===== src/rtl/mem_pkg.sv =====
// Shared definitions for the two-port memory arbiter: FSM state encoding,
// requester port IDs and access size codes.
package mem_pkg;

  // Arbiter sequencing states
  typedef enum logic [1:0] {
    ST_IDLE  = 2'd0,
    ST_ISSUE = 2'd1,
    ST_WAIT  = 2'd2,
    ST_DONE  = 2'd3
  } state_t;

  // Requester identifiers, also used as the grant / last-grant encoding
  localparam logic PORT_F = 1'b0;
  localparam logic PORT_D = 1'b1;

  // Access size codes understood by the memory controller
  localparam logic [1:0] SIZE_BYTE = 2'd0;
  localparam logic [1:0] SIZE_HALF = 2'd1;
  localparam logic [1:0] SIZE_WORD = 2'd2;

  // Address and data widths of both requester ports and the controller
  localparam int ADDR_W = 16;
  localparam int DATA_W = 16;

endpackage


===== src/rtl/mem_arb_pick.sv =====
// Combinational winner select for the memory arbiter.
// A lone requester always wins. On a tie the port that did not receive the
// previous grant wins; with last_grant_i tied to PORT_F this degenerates to
// fixed D-over-F priority.
module mem_arb_pick
  import mem_pkg::*;
(
  input  logic F_req_i,
  input  logic D_req_i,
  input  logic last_grant_i,
  output logic grant_valid_o,
  output logic grant_port_o
);

  // Pick a winner among the pending requests
  always_comb begin
    grant_valid_o = F_req_i | D_req_i;
    grant_port_o  = PORT_F;
    if (F_req_i && D_req_i) begin
      grant_port_o = (last_grant_i == PORT_D) ? PORT_F : PORT_D;
    end else if (D_req_i) begin
      grant_port_o = PORT_D;
    end
  end

endmodule


===== src/rtl/mem_arbiter.sv =====
// Two-port arbiter sharing one memory controller between instruction fetch
// (port F, read-only) and load/store (port D, read/write).
// Optional build macro: MEM_ARB_RR_EN -- round-robin tie breaking using a
// one-bit last-grant register; undefined gives fixed D-over-F priority.
module mem_arbiter
  import mem_pkg::*;
#(
  parameter logic [1:0] FETCH_SIZE = SIZE_HALF
) (
  input  logic              I_clk,
  input  logic              I_reset,
  // fetch port
  input  logic              F_req,
  input  logic [ADDR_W-1:0] F_addr,
  output logic              F_ack,
  output logic [DATA_W-1:0] F_data,
  // load/store port
  input  logic              D_req,
  input  logic              D_write,
  input  logic [1:0]        D_size,
  input  logic [ADDR_W-1:0] D_addr,
  input  logic [DATA_W-1:0] D_data,
  output logic              D_ack,
  output logic [DATA_W-1:0] D_rdata,
  // status
  output logic              O_busy,
  // memory controller
  output logic              C_exec,
  output logic              C_write,
  output logic [1:0]        C_size,
  output logic [ADDR_W-1:0] C_addr,
  output logic [DATA_W-1:0] C_data,
  input  logic [DATA_W-1:0] C_rdata,
  input  logic              C_data_ready,
  input  logic              C_ready
);

  state_t              state_q;
  logic                grant_q;       // port owning the current transaction
  logic                first_wait_q;  // set during the first WAIT cycle
  logic                busy_q;
  logic                exec_q;
  logic                f_ack_q;
  logic                d_ack_q;
  logic [DATA_W-1:0]   f_data_q;
  logic [DATA_W-1:0]   d_rdata_q;
  logic                c_write_q;
  logic [1:0]          c_size_q;
  logic [ADDR_W-1:0]   c_addr_q;
  logic [DATA_W-1:0]   c_data_q;

  logic                pick_valid;
  logic                pick_port;
  logic                last_grant;
  logic                grant_now;

  // A grant happens only from IDLE with the controller ready
  assign grant_now = (state_q == ST_IDLE) && C_ready && pick_valid;

`ifdef MEM_ARB_RR_EN
  logic last_q;
  logic last_d;

  assign last_d = grant_now ? pick_port : last_q;

  // Remember the most recent winner; resetting to F makes D win the first tie
  always_ff @(posedge I_clk) begin
    if (!I_reset) begin
      last_q <= PORT_F;
    end else begin
      last_q <= last_d;
    end
  end

  assign last_grant = last_q;
`else
  // Pretending F always won last keeps D ahead on every tie
  assign last_grant = PORT_F;
`endif

  mem_arb_pick u_pick (
    .F_req_i       (F_req),
    .D_req_i       (D_req),
    .last_grant_i  (last_grant),
    .grant_valid_o (pick_valid),
    .grant_port_o  (pick_port)
  );

  // Transaction sequencer with registered controller and requester outputs
  always_ff @(posedge I_clk) begin
    if (!I_reset) begin
      state_q      <= ST_IDLE;
      grant_q      <= PORT_F;
      first_wait_q <= 1'b0;
      busy_q       <= 1'b0;
      exec_q       <= 1'b0;
      f_ack_q      <= 1'b0;
      d_ack_q      <= 1'b0;
      f_data_q     <= '0;
      d_rdata_q    <= '0;
      c_write_q    <= 1'b0;
      c_size_q     <= '0;
      c_addr_q     <= '0;
      c_data_q     <= '0;
    end else begin
      // strobes are single-cycle unless re-asserted below
      exec_q  <= 1'b0;
      f_ack_q <= 1'b0;
      d_ack_q <= 1'b0;
      case (state_q)
        ST_IDLE: begin
          if (grant_now) begin
            grant_q <= pick_port;
            if (pick_port == PORT_D) begin
              c_write_q <= D_write;
              c_size_q  <= D_size;
              c_addr_q  <= D_addr;
              c_data_q  <= D_data;
            end else begin
              // fetches are always half-word style reads with no store data
              c_write_q <= 1'b0;
              c_size_q  <= FETCH_SIZE;
              c_addr_q  <= F_addr;
              c_data_q  <= '0;
            end
            // exec is visible during the ISSUE cycle itself
            exec_q  <= 1'b1;
            busy_q  <= 1'b1;
            state_q <= ST_ISSUE;
          end
        end
        ST_ISSUE: begin
          first_wait_q <= 1'b1;
          state_q      <= ST_WAIT;
        end
        ST_WAIT: begin
          first_wait_q <= 1'b0;
          if (c_write_q) begin
            // controller still shows ready for a cycle after exec, so the
            // first WAIT cycle cannot signal store completion
            if (C_ready && !first_wait_q) begin
              d_ack_q <= 1'b1;
              state_q <= ST_DONE;
            end
          end else if (C_data_ready) begin
            if (grant_q == PORT_D) begin
              d_rdata_q <= C_rdata;
              d_ack_q   <= 1'b1;
            end else begin
              f_data_q <= C_rdata;
              f_ack_q  <= 1'b1;
            end
            state_q <= ST_DONE;
          end
        end
        ST_DONE: begin
          // requests are ignored here so requesters can drop or change req
          busy_q  <= 1'b0;
          state_q <= ST_IDLE;
        end
        default: begin
          busy_q  <= 1'b0;
          state_q <= ST_IDLE;
        end
      endcase
    end
  end

  assign F_ack   = f_ack_q;
  assign F_data  = f_data_q;
  assign D_ack   = d_ack_q;
  assign D_rdata = d_rdata_q;
  assign O_busy  = busy_q;
  assign C_exec  = exec_q;
  assign C_write = c_write_q;
  assign C_size  = c_size_q;
  assign C_addr  = c_addr_q;
  assign C_data  = c_data_q;

endmodule


===== config.mk =====
export PLATFORM = ihp-sg13g2
export DESIGN_NAME = mem_arbiter
export DESIGN_NICKNAME = d
export VERILOG_FILES = /design/src/rtl/mem_pkg.sv /design/src/rtl/mem_arb_pick.sv /design/src/rtl/mem_arbiter.sv
export SDC_FILE = /design/constraint.sdc
export NUM_CORES = 1
export LEC_CHECK = 0
export ABC_AREA = 1
export BUFFER_PORTS_ARGS = -buffer_cell sg13g2_buf_2
export CORE_UTILIZATION = 50
export DETAILED_ROUTE_END_ITERATION = 12
export PLACE_DENSITY = 0.8
export REMOVE_ABC_BUFFERS = 1
export SYNTH_ARGS = -nofsm -noshare
export SYNTH_HDL_FRONTEND = slang
export SYNTH_HIERARCHICAL = 1
export SYNTH_SLANG_ARGS = --single-unit

===== constraint.sdc =====
create_clock -name I_clk -period 2.63 [get_ports I_clk]
set_input_delay 0.263 -clock I_clk [delete_from_list [all_inputs] [get_ports I_clk]]
set_output_delay 0.263 -clock I_clk [all_outputs]
set_load 0.01 [all_outputs]

* After elaboration in Yosys (flattened, before gate mapping)
Index checks and enable logic that the tools add are counted.
** Operators by class
- Add/sub/neg operators :: 0
- $mul :: 0
- Divide/modulo/power cells :: 0
- Magnitude comparators :: 0
- Eq/ne operators :: 6
- Shift-type cells :: 0
- Mux-type cells :: 20
- Bitwise logic cells :: 6
- Reduce and logical (&&, ||, !) cells :: 16
** Operators by type and width (count)
- 16-bit two-way mux :: 2
- 1-bit two-way mux :: 10
- 2-bit two-way mux :: 5
- 2-bit case mux with 4 select lines :: 1
- 2-bit AND reduction :: 4
- 4-bit AND reduction :: 2
- 3-bit != test, second input constant :: 2
- 1-bit inverter :: 5
- 2-bit equality test, second input constant :: 2
- 1-bit logical AND :: 4
- 1-bit case mux with 2 select lines :: 2
- 2-bit nonzero test :: 2
- 4-bit OR reduction :: 1
- 3-bit AND reduction :: 1
- 2-bit by 1-bit equality test with 1-bit output, second input constant :: 1
- 2-bit zero test :: 1
- 2-bit != test, second input constant :: 1
- 1-bit zero test :: 1
- 1-bit bitwise OR :: 1
** Storage, ports and cells
- Bits in registers :: 75
- Latch bits :: 0
- RAM bits :: 0
- Bits in read-only memories :: 0
- Input bits :: 73
- Output and inout port bits :: 71
- Logic and storage cells :: 61
- Memories kept :: 0

* Logic depth before layout (Yosys ltp)
Gate-level depths: netlist (run 1).
- Word-level depth :: 5
- Gate-level depth with buffers :: 9
- Depth with buffers taken out :: 7

* By module
Netlist (run 1), hierarchy kept.
** By module, submodules not included
- mem_arbiter :: instances 1, cells each 475, area an instance 6878.4 um^2, sequential area each 3674.2 um^2
- mem_arb_pick :: instances 1, cells each 3, area an instance 34.5 um^2, sequential area each 0.0 um^2

* Least setup slack after synthesis (run 1)
Ideal clock, no wire load.
- Path kind :: input -> register
- From :: input port F_req
- To :: register c_data_q[2], in the netlist C_data[2]
- Library setup time :: 0.126 ns
- Arrival :: 0.787 ns
- Required time :: 2.504 ns
- Path slack :: 1.717 ns
- Stages :: 7
- Path buffers :: 2
- Cell sequence :: nand2b_1 > nand2_1 > nor2_2 > buf_8 > buf_2 > nand2b_1 > a21oi_1
** Between the ends
- Longest elaborated chain between the ends :: 3
- Elaborated cells on any way between the ends :: 6
- Classes of those cells :: mux: 2; bitwise: 1; reduce/logical: 3
** RTL lines
- start, declared :: RTL line mem_arbiter.sv:13 : input logic F_req,
- 1-bit logical AND or 1-bit bitwise OR (tied branches) :: RTL line mem_arb_pick.sv:19, mem_arb_pick.sv:17
- 1-bit two-way mux or 1-bit logical AND (tied branches) :: RTL line mem_arb_pick.sv:19, mem_arbiter.sv:58
- 16-bit two-way mux or 2-bit AND reduction (tied branches)
- end signal, assigned :: RTL line mem_arbiter.sv:118 : c_data_q <= D_data;
- end, declared :: RTL line mem_arbiter.sv:50 : logic [DATA_W-1:0] c_data_q;
Parallel ways exist; a longest one is shown, timed or not.
A chain may end at the register's enable or synchronous reset.

* Final worst setup path (run 1)
- From :: register state_q[0]
- To :: register c_data_q[14], in the netlist C_data[14]
** Between the ends
- Longest elaborated chain between the ends :: 4
** RTL lines
- start, declared :: RTL line mem_arbiter.sv:38 : state_t state_q;
- start signal, assigned :: RTL line mem_arbiter.sv:92 : state_q <= ST_IDLE;
- start signal, assigned :: RTL line mem_arbiter.sv:129 : state_q <= ST_ISSUE;
- start signal, assigned :: RTL line mem_arbiter.sv:134 : state_q <= ST_WAIT;
- 2-bit zero test * :: RTL line mem_arbiter.sv:58, mem_arbiter.sv:110
- 1-bit logical AND (2 in a row) :: RTL line mem_arbiter.sv:58 : assign grant_now = (state_q == ST_IDLE) && C_ready && pick_valid;
- 2-bit AND reduction (no line) *
Every way passes the cells marked *; elsewhere a longest branch is shown, timed or not.

==> results.py, run 1 <==
metrics = {
    "run_status": {
        "status": "finished, violations left",
        "violations": "fanout limit",
    },
    "detailed_routing": {
        "viasPerCell": 4.88,
        "routed-wl-metal3_um": 6930,
        "wl_metal4_um": 172,
        "vias": 3562,
        "dr.pass1.iters": 4,
        "drt-initial-drc-count": 200,
        "drt-metal2-wl_um": 7370,
        "drt-total-wl_um": 14500,
        "drc": 0,
        "wl_per_cell_um": 19.8,
        "final_antenna_net_count": 0,
    },
    "clocking": {
        "clkSinkCount": 75,
        "cts_root_buf": "buf_4",
        "cts.path.max_buffers": 2,
        "clock_latency_ps": 330,
        "cts_tree": "done",
        "cts-hold-fix-buffers": 0,
        "cts_setup_buffers": 0,
        "cts_resized": 0,
        "path_clk_slew_ps": 30,
        "cts_buffers": 17,
        "cts.htree.levels": 4,
    },
    "worst_setup_path": {
        "worstSetupPathType": "flop to flop",
        "critPathMaxFanout": 8,
        "crit_path_top_delay_cell": "dfrbpq_1",
        "slowest_delay_ps": 220,
        "cpMostUsedCell": "buf_1",
        "cp.arrival_ps": 1600,
        "cp.required_ps": 2830,
        "crit_path_start": "state_q[0]",
        "r2r_start": "state_q[0]",
        "path_cells": "nor2_1 > inv_1 > nor2_2 > buf_1 > buf_1 > buf_1 > nand2b_1 > a21oi_1",
        "startpoint_type": "flop",
        "worst_setup_path_end_kind": "flop",
    },
    "synthesis": {
        "synth_warnings": 4,
        "ys_seq_area_frac": 0.531,
        "synth.avg_cell_area_um2": 14.5,
        "synth_area_um2": 6910,
        "ys_ff_latch": 75,
        "syn_inst": 478,
        "ys_types": 26,
    },
    "grt": {
        "grt_use_metal3": 0.146,
        "metal4_usage": 0,
        "grt_overflow": 0,
        "grt_start_max_net_pins": 17,
        "top_usage_layer": "Metal2",
        "grt_usage": 0.0858,
        "grt_first_pass_wirelength_um": 23200,
        "grt_pass1_vias": 3769,
        "grt_use_metal2": 0.204,
        "antenna_found_initial": 0,
    },
    "layout": {
        "nets": 800,
        "layout-drive-gt1-share": 0.244,
        "area_growth_pct": 32.7,
        "n_antenna_cell": 0,
    },
    "place": {
        "gp_congestion": 0.583,
        "port_buffers": 143,
        "dp_hpwl_um": 11900,
    },
    "power": {
        "p_int_w": 0.00228,
        "ir_worst_vdd_v": 0.00687,
        "p_seq_frac": 0.602,
        "power_density_nw_per_um2": 307,
        "p_total_w": 0.00282,
        "combinationalPowerShare": 0.128,
        "p_sw_frac": 0.191,
        "clkPwrFrac": 0.269,
        "p_sw_w": 0.000539,
        "power_leakage_nw": 304,
    },
    "sta": {
        "min_period_ps": 1400,
        "tightest_slew_ps": 261,
        "setup-tns-final_ps": 0,
        "fanout_violations": 1,
        "finalSetupViolations": 0,
        "hold_viol": 0,
        "drv_slew": 0,
        "rsz0062_at_grt": "false",
        "hold_ws_ps": 125,
        "fin_skew_ps": 5.24,
        "relSlewSlack": 0.896,
        "timing.fmax_mhz": 712,
        "timing.final.crit_share": 0.534,
    },
    "floorplanning": {
        "core_area_um2": 13300,
        "initial_core_util": 0.520,
        "chipHeight_um": 153,
        "dieArea_um2": 23300,
        "die_w_um": 153,
        "n_tap_cell": 0,
        "rows": 30,
        "num_io_pins": 144,
    },
    "run": {
        "max_cap_violations": 0,
    },
    "hold_path": {
        "hold_start": "D_size[0]",
        "hp-class": "input pin to flop",
    },
}
## layer usage
layer | part of all wire | up-vias
Metal5 | 0 | -
Metal4 | 0.012 | 0
Metal3 | 0.48 | 37
Metal2 | 0.51 | 1569
Metal1 | - | 1956
## cells in the mapped netlist
| library cell | number | area share |
|---|---|---|
| tielo | 1 | 0.0010 |
| nand2_1 | 111 | 0.12 |
| dfrbpq_1 | 75 | 0.53 |
| nand2_2 | 10 | 0.016 |
| inv_2 | 1 | 0.0010 |
| a21oi_2 | 1 | 0.0021 |
| inv_4 | 2 | 0.0031 |
| xnor2_1 | 1 | 0.0021 |
| tiehi | 1 | 0.0010 |
| nand2b_1 | 20 | 0.026 |
| inv_1 | 54 | 0.043 |
| nor3_2 | 1 | 0.0024 |
| nand3_1 | 19 | 0.025 |
| and3_1 | 1 | 0.0018 |
| nor2_1 | 55 | 0.058 |
| nand3b_1 | 1 | 0.0018 |
| nor2b_2 | 1 | 0.0018 |
| buf_8 | 3 | 0.010 |
| o21ai_1 | 17 | 0.022 |
| buf_4 | 1 | 0.0021 |
| nor3_1 | 20 | 0.026 |
| a21oi_1 | 36 | 0.047 |
| nor2_2 | 2 | 0.0031 |
| buf_1 | 10 | 0.010 |
| buf_2 | 17 | 0.022 |
| nor2b_1 | 17 | 0.022 |
## path summary, 6_finish.rpt
kind	endpoint	slack, ps	cells after the start
worst max-delay path	C_data[14]	1230	8
worst min-delay path	C_size[0]	120	3
worst max register to register	C_data[14]	1230	8
worst min register to register	F_data[2]	290	2
## flip-flops by register name, indices dropped and copies added, names as in the netlist
register / cells
C_data: 16
state_q: 2
C_addr: 16
O_busy: 1
C_size: 2
D_rdata: 16
F_data: 16
C_exec: 1
D_ack: 1
F_ack: 1
grant_q: 1
first_wait_q: 1
C_write: 1
## stage by stage
step           utilization  cell area, µm²  cells  setup WS (ps)
2_1_floorplan            -            7140    521           1220
5_1_grt              0.691            9170    730           1070
3_3_place_gp         0.659            8750    708           1180
4_1_cts              0.691            9170    730           1220
3_5_place_dp         0.659            8750    708           1110
6_report             0.691            9170    730           1230
## placed cells by master (no fill, tap or decap), drive strengths merged
| cell | count |
|---|---|
| tielo | 1 |
| nand2 | 121 |
| inv | 62 |
| dfrbpq | 75 |
| xnor2 | 1 |
| nor2 | 57 |
| nor3 | 21 |
| nand2b | 20 |
| and3 | 1 |
| nand3b | 1 |
| a21oi | 37 |
| tiehi | 75 |
| o21ai | 17 |
| nand3 | 19 |
| nor2b | 18 |
| buf | 204 |
## critical path: cells and delay by family, from the launching register on
family / cells / cell delay [ps]
simple gates: 3 / 330
buf+inv: 4 / 620
compound gates: 1 / 100
flops: 1 / 220
## final cells by class
type                       count  area, µm²
clock buffer                  17        392
clock inverter                 5       27.2
sequential                    75       3670
multi-input combinational    313       2590
inverter                      57        323
timing repair buffer         187       1620
fill                         668       4110
tie                           76        552
## power groups by stage
stage | logic [W] | registers, W | clock network (W)
2_1_floorplan | 0.000176 | 0.00172 | 0
3_3_place_gp | 0.000351 | 0.00171 | 0
3_5_place_dp | 0.000360 | 0.00171 | 0
4_1_cts | 0.000362 | 0.00170 | 0.000777
5_1_grt | 0.000408 | 0.00170 | 0.000822
6_report | 0.000362 | 0.00170 | 0.000759
## cells by family after synthesis
| kind of cell | Yosys count | synth area share |
|---|---|---|
| flip-flops | 75 | 0.531 |
| XOR/XNOR | 1 | 0.00210 |
| AO/OA/AOI/OAI | 54 | 0.0717 |
| other | 2 | 0.00210 |
| AND/OR/NAND/NOR | 258 | 0.301 |
| buffers and inverters | 88 | 0.0919 |
No activity file was read; power rests on OpenSTA's default activity.
==> run 2, diff against run 1 <==
--- a/config.mk
+++ b/config.mk
@@ -7,9 +7,9 @@
 export LEC_CHECK = 0
 export ABC_AREA = 1
 export BUFFER_PORTS_ARGS = -buffer_cell sg13g2_buf_2
-export CORE_UTILIZATION = 50
+export CORE_UTILIZATION = 46
 export DETAILED_ROUTE_END_ITERATION = 12
-export PLACE_DENSITY = 0.8
+export PLACE_DENSITY = 0.77
 export REMOVE_ABC_BUFFERS = 1
 export SYNTH_ARGS = -nofsm -noshare
 export SYNTH_HDL_FRONTEND = slang
==> constraint.sdc (replaced) <==
create_clock -name I_clk -period 1.2 [get_ports I_clk]
set_input_delay 0.12 -clock I_clk [delete_from_list [all_inputs] [get_ports I_clk]]
set_output_delay 0.12 -clock I_clk [all_outputs]
set_load 0.01 [all_outputs]
==> results.py, run 2 (synthesis results as in run 1) <==
metrics = {
    "floorplanning": {
        "dieArea_um2": 24800,
        "chipHeight_um": 158,
        "num_io_pins": 144,
        "initial_core_util": 0.469,
        "core_area_um2": 14700,
        "die_w_um": 158,
        "n_tap_cell": 0,
        "rows": 32,
    },
    "clocking": {
        "path_clk_slew_ps": 30,
        "clock_latency_ps": 330,
        "cts_tree": "done",
        "cts.path.max_buffers": 2,
        "cts.htree.levels": 4,
        "cts_root_buf": "buf_4",
        "clkSinkCount": 75,
        "cts_buffers": 17,
    },
    "sta": {
        "tightest_slew_ps": 223,
        "min_period_ps": 1120,
        "hold_viol": 0,
        "rsz0062_at_grt": "false",
        "fanout_violations": 1,
        "fin_skew_ps": 3.46,
        "timing.final.crit_share": 0.936,
        "drv_slew": 0,
        "timing.fmax_mhz": 890,
        "finalSetupViolations": 0,
        "relSlewSlack": 0.911,
        "hold_ws_ps": 29.7,
    },
    "hold_path": {
        "min_path_cells": 4,
        "hp-class": "input pin to flop",
        "hold_start": "D_data[3]",
        "hold-path-endpoint": "C_data[3]",
    },
    "worst_setup_path": {
        "worst_setup_path_end_kind": "flop",
        "reg2reg_slack_ps": 80,
        "cp.required_ps": 1380,
        "cpMostUsedCell": "nor2_1",
        "cp.arrival_ps": 1310,
        "path_cells": "nor2_1 > inv_1 > nor2_2 > buf_4 > buf_2 > nor2_1 > nor3_1",
        "cp_top_family": "simple AND/OR/NAND/NOR gates",
        "crit_path_top_delay_cell": "dfrbpq_1",
        "slowest_delay_ps": 220,
        "r2r-end": "C_addr[9]",
        "r2r_start": "state_q[0]",
        "startpoint_type": "flop",
        "critPathMaxFanout": 8,
        "worstPathBufferInverterCount": 3,
        "worstSetupPathType": "flop to flop",
        "r2r_cells": 7,
    },
    "layout": {
        "final_area_um2": 9360,
        "fill_cells": 794,
        "layout-drive-gt1-share": 0.254,
        "fin_cells": 745,
        "fin_util": 0.635,
        "final_common_cell": "buf_2",
        "n_antenna_cell": 0,
        "nets": 815,
        "layout_common_cells": "buf_2 (148), nand2_1 (111), dfrbpq_1 (75), tiehi (75), inv_1 (59)",
        "area_growth_pct": 35.4,
    },
    "grt": {
        "antenna_found_initial": 0,
        "grt_overflow": 0,
        "grt_first_pass_wirelength_um": 24000,
        "grt_start_max_net_pins": 17,
        "grt_usage": 0.0852,
        "grt_pass1_vias": 3857,
    },
    "detailed_routing": {
        "vias": 3577,
        "drt-initial-drc-count": 179,
        "viasPerCell": 4.80,
        "dr.pass1.iters": 4,
        "drc": 0,
        "wl_per_cell_um": 20.4,
        "drt-total-wl_um": 15200,
        "final_antenna_net_count": 0,
    },
    "place": {
        "placed_area_um2": 8910,
        "port_buffers": 143,
        "dp_hpwl_um": 12600,
        "dp.cells": 721,
        "gp_congestion": 0.576,
    },
    "power": {
        "power_density_nw_per_um2": 667,
        "power_leakage_nw": 386,
        "ir_worst_vdd_v": 0.00810,
    },
    "run": {
        "max_cap_violations": 0,
    },
    "run_status": {
        "violations": "fanout limit",
        "status": "finished, violations left",
    },
}
run 2: changes by cell type in the layout (fill, tap and decap cells not counted), sizes merged:
cell / previous run / this run
buf: 204 / 218
dlygate4sd3: 0 / 1
run 2: per-layer routing:
metal,track usage,vias to the layer above,wire [µm]
Metal1,-,1987,-
Metal2,0.201,1546,7660
Metal5,0,-,0
Metal3,0.145,44,7250
Metal4,0,0,294
run 2: stage by stage:
step | TNS, ps | power [W] | worst slack [ps]
floorplan | -4570 | 0.00415 | -207
global placement | 0 | 0.00456 | 161
detailed placement | 0 | 0.00460 | 89.9
CTS | 0 | 0.00627 | 82.4
global route | 0 | 0.00649 | 1.54
finish | 0 | 0.00624 | 76.6
run 2: area by class of cell:
type	count	area, µm²	area share
Multi-Input combinational cell	313	2590	0.277
Clock inverter	5	27.2	0.00291
Sequential cell	75	3670	0.392
Clock buffer	17	392	0.0419
Tie cell	76	552	0.0589
Inverter	57	323	0.0345
Timing Repair Buffer	202	1810	0.193
run 2: worst max-delay path by stage:
stage                from          to  slack, ps  cells after the start
2_1_floorplan  state_q[1]  D_rdata[0]       -210                      5
3_3_place_gp        F_req   C_data[6]        160                      8
6_report       state_q[0]   C_addr[9]         80                      7
5_1_grt        state_q[0]   C_addr[9]          2                      7
3_5_place_dp        F_req   C_addr[9]         90                      8
4_1_cts        state_q[0]   C_addr[9]         80                      7
run 2: repair_timing:
action / 4_1_cts / 5_1_grt
setup endpoints to repair: 0 / 1
hold buffers: 1 / 0
hold endpoints to repair: 1 / 0
setup buffers: 0 / 1
gates resized for setup: 0 / 0
run 2: report_power, final:
| part | internal, W | switching [W] | total, W |
|---|---|---|---|
| Combinational | 0.000371 | 0.000474 | 0.000845 |
| Clock | 0.00102 | 0.000660 | 0.00168 |
| Sequential | 0.00364 | 0.0000777 | 0.00372 |
run 2: worst reg2reg max path, stage delays in order, from the launching register on:
cell and delay (ps):
dfrbpq_1 220, nor2_1 90, inv_1 50, nor2_2 150, buf_4 180, buf_2 110, nor2_1 40, nor3_1 130
==> run 3, diff against run 2 <==
--- a/config.mk
+++ b/config.mk
@@ -9,7 +9,7 @@
 export BUFFER_PORTS_ARGS = -buffer_cell sg13g2_buf_2
 export CORE_UTILIZATION = 46
 export DETAILED_ROUTE_END_ITERATION = 12
-export PLACE_DENSITY = 0.77
+export PLACE_DENSITY_LB_ADDON = 0.12
 export REMOVE_ABC_BUFFERS = 1
 export SYNTH_ARGS = -nofsm -noshare
 export SYNTH_HDL_FRONTEND = slang
==> results.py, run 3 (synthesis results as in run 1) <==
metrics = {
    "clocking": {
        "cts.path.max_buffers": 2,
        "path_clk_slew_ps": 30,
        "cts_root_buf": "buf_4",
        "clock_latency_ps": 330,
        "cts_buffers": 17,
        "cts.htree.levels": 4,
        "clkSinkCount": 75,
        "cts_tree": "done",
    },
    "layout": {
        "fill_cells": 835,
        "layout_common_cells": "buf_2 (152), nand2_1 (111), dfrbpq_1 (75), tiehi (75), inv_1 (59)",
        "final_area_um2": 9380,
        "area_growth_pct": 35.6,
        "multi_input_area_um2": 2590,
        "final-seq-area_um2": 3670,
        "n_antenna_cell": 0,
        "final_common_cell": "buf_2",
        "nets": 808,
        "layout-drive-gt1-share": 0.266,
    },
    "grt": {
        "grt_start_max_net_pins": 17,
        "grt_first_pass_wirelength_um": 22800,
        "grt_overflow": 0,
        "grt_pass1_vias": 3673,
        "antenna_found_initial": 0,
        "grt_usage": 0.0806,
    },
    "worst_setup_path": {
        "reg2reg_slack_ps": 120,
        "critPathCapture": "F_data[8]",
        "critPathMaxFanout": 8,
        "cp.required_ps": 1410,
        "r2r_cells": 7,
        "cp.arrival_ps": 1290,
        "r2r-end": "F_data[8]",
        "worst_setup_path_end_kind": "flop",
        "cpMostUsedCell": "buf_1",
        "worstSetupPathType": "flop to flop",
        "r2r_start": "state_q[1]",
        "crit_path_start": "state_q[1]",
        "crit_path_top_delay_cell": "dfrbpq_1",
        "slowest_delay_ps": 220,
        "startpoint_type": "flop",
        "path_cells": "inv_2 > nor2_2 > buf_1 > buf_1 > nand3_1 > nand2_1 > nor2_1",
    },
    "floorplanning": {
        "rows": 32,
        "initial_core_util": 0.469,
        "chipHeight_um": 158,
        "core_area_um2": 14700,
        "num_io_pins": 144,
        "die_w_um": 158,
        "dieArea_um2": 24800,
        "n_tap_cell": 0,
    },
    "hold_path": {
        "hp-class": "input pin to flop",
    },
    "detailed_routing": {
        "drt-metal2-wl_um": 7790,
        "wl_per_cell_um": 19.6,
        "wl_metal4_um": 89,
        "vias": 3439,
        "final_antenna_net_count": 0,
        "highest_layer": "Metal4",
        "viasPerCell": 4.66,
        "routed-wl-metal3_um": 6600,
        "drc": 0,
        "drt-total-wl_um": 14500,
        "dr.pass1.iters": 4,
        "drt-initial-drc-count": 164,
    },
    "place": {
        "gp_congestion": 0.549,
        "port_buffers": 143,
        "dp_hpwl_um": 11800,
        "placed_area_um2": 8900,
    },
    "sta": {
        "tightest_slew_ps": 230,
        "min_period_ps": 1080,
        "fanout_violations": 1,
        "relSlewSlack": 0.908,
        "hold_viol": 0,
        "rsz0062_at_grt": "false",
        "finalSetupViolations": 0,
        "timing.fmax_mhz": 926,
        "drv_slew": 0,
        "timing.final.crit_share": 0.899,
        "hold_ws_ps": 27.5,
        "fin_skew_ps": 4.12,
    },
    "power": {
        "p_seq_frac": 0.598,
        "power_leakage_nw": 377,
        "clkPwrFrac": 0.269,
        "ir_worst_vdd_v": 0.00796,
        "p_sw_frac": 0.192,
        "p_sw_w": 0.00120,
        "power_density_nw_per_um2": 664,
        "p_int_w": 0.00503,
        "combinationalPowerShare": 0.134,
    },
    "run": {
        "max_cap_violations": 0,
    },
    "run_status": {
        "status": "finished, violations left",
        "violations": "fanout limit",
    },
}
run 3: cell types whose count changed in the layout (fill, tap and decap cells not counted), sizes merged:
| cell | delta |
|---|---|
| buf | -8 |
| dlygate4sd3 | +1 |
run 3: layout make-up:
| class | count | area share |
|---|---|---|
| Clock inverter | 5 | 0.00290 |
| Clock buffer | 17 | 0.0418 |
| Sequential cell | 75 | 0.392 |
| Tie cell | 76 | 0.0588 |
| Timing Repair Buffer | 195 | 0.194 |
| Inverter | 57 | 0.0344 |
| Multi-Input combinational cell | 313 | 0.276 |
run 3: worst min path at each step:
stage	start	to	slack [ps]	depth (start not counted)
6_report	D_data[8]	C_data[8]	30	4
5_1_grt	C_rdata[0]	D_rdata[0]	7	5
4_1_cts	D_data[7]	C_data[7]	10	4
3_5_place_dp	F_data[7]	F_data[7]	280	2
3_3_place_gp	F_data[2]	F_data[2]	280	2
2_1_floorplan	I_reset	D_rdata[0]	210	2
run 3: stage by stage:
step	TNS [ps]	utilization	worst slack (ps)	std cells	total power (W)
final	0	0.636	121	738	0.00623
after global routing	0	0.636	0.571	738	0.00650
after CTS	0	0.634	89.9	736	0.00628
after detailed placement	0	0.604	108	712	0.00459
after global placement	0	0.604	139	712	0.00457
after floorplan	-4570	-	-207	521	0.00415
run 3: critical path: cells and delay by family, from the launching register on:
kind                   cells  cell delay (ps)
buffers and inverters      3              460
DFF                        1              220
and+or+nand+nor            4              280
run 3: what timing repair did:
action                                 4_1_cts  5_1_grt
setup endpoints to repair                    0        6
hold buffers                                 2        0
setup buffers                                0        2
endpoints found under the hold margin        2        0
gates resized for setup                      0        0
run 3: routing by layer:
metal | up-vias | GRT usage
Metal2 | 1446 | 0.198
Metal5 | - | 0
Metal3 | 23 | 0.132
Metal4 | 0 | 0
Metal1 | 1970 | -
run 3: power by group through the flow:
| stage | registers (W) | logic (W) | clock network, W |
|---|---|---|---|
| after CTS | 0.00372 | 0.000836 | 0.00172 |
| final | 0.00372 | 0.000832 | 0.00167 |
| after floorplan | 0.00377 | 0.000385 | 0 |
| after global routing | 0.00374 | 0.000936 | 0.00183 |
| after detailed placement | 0.00376 | 0.000828 | 0 |
| after global placement | 0.00375 | 0.000812 | 0 |
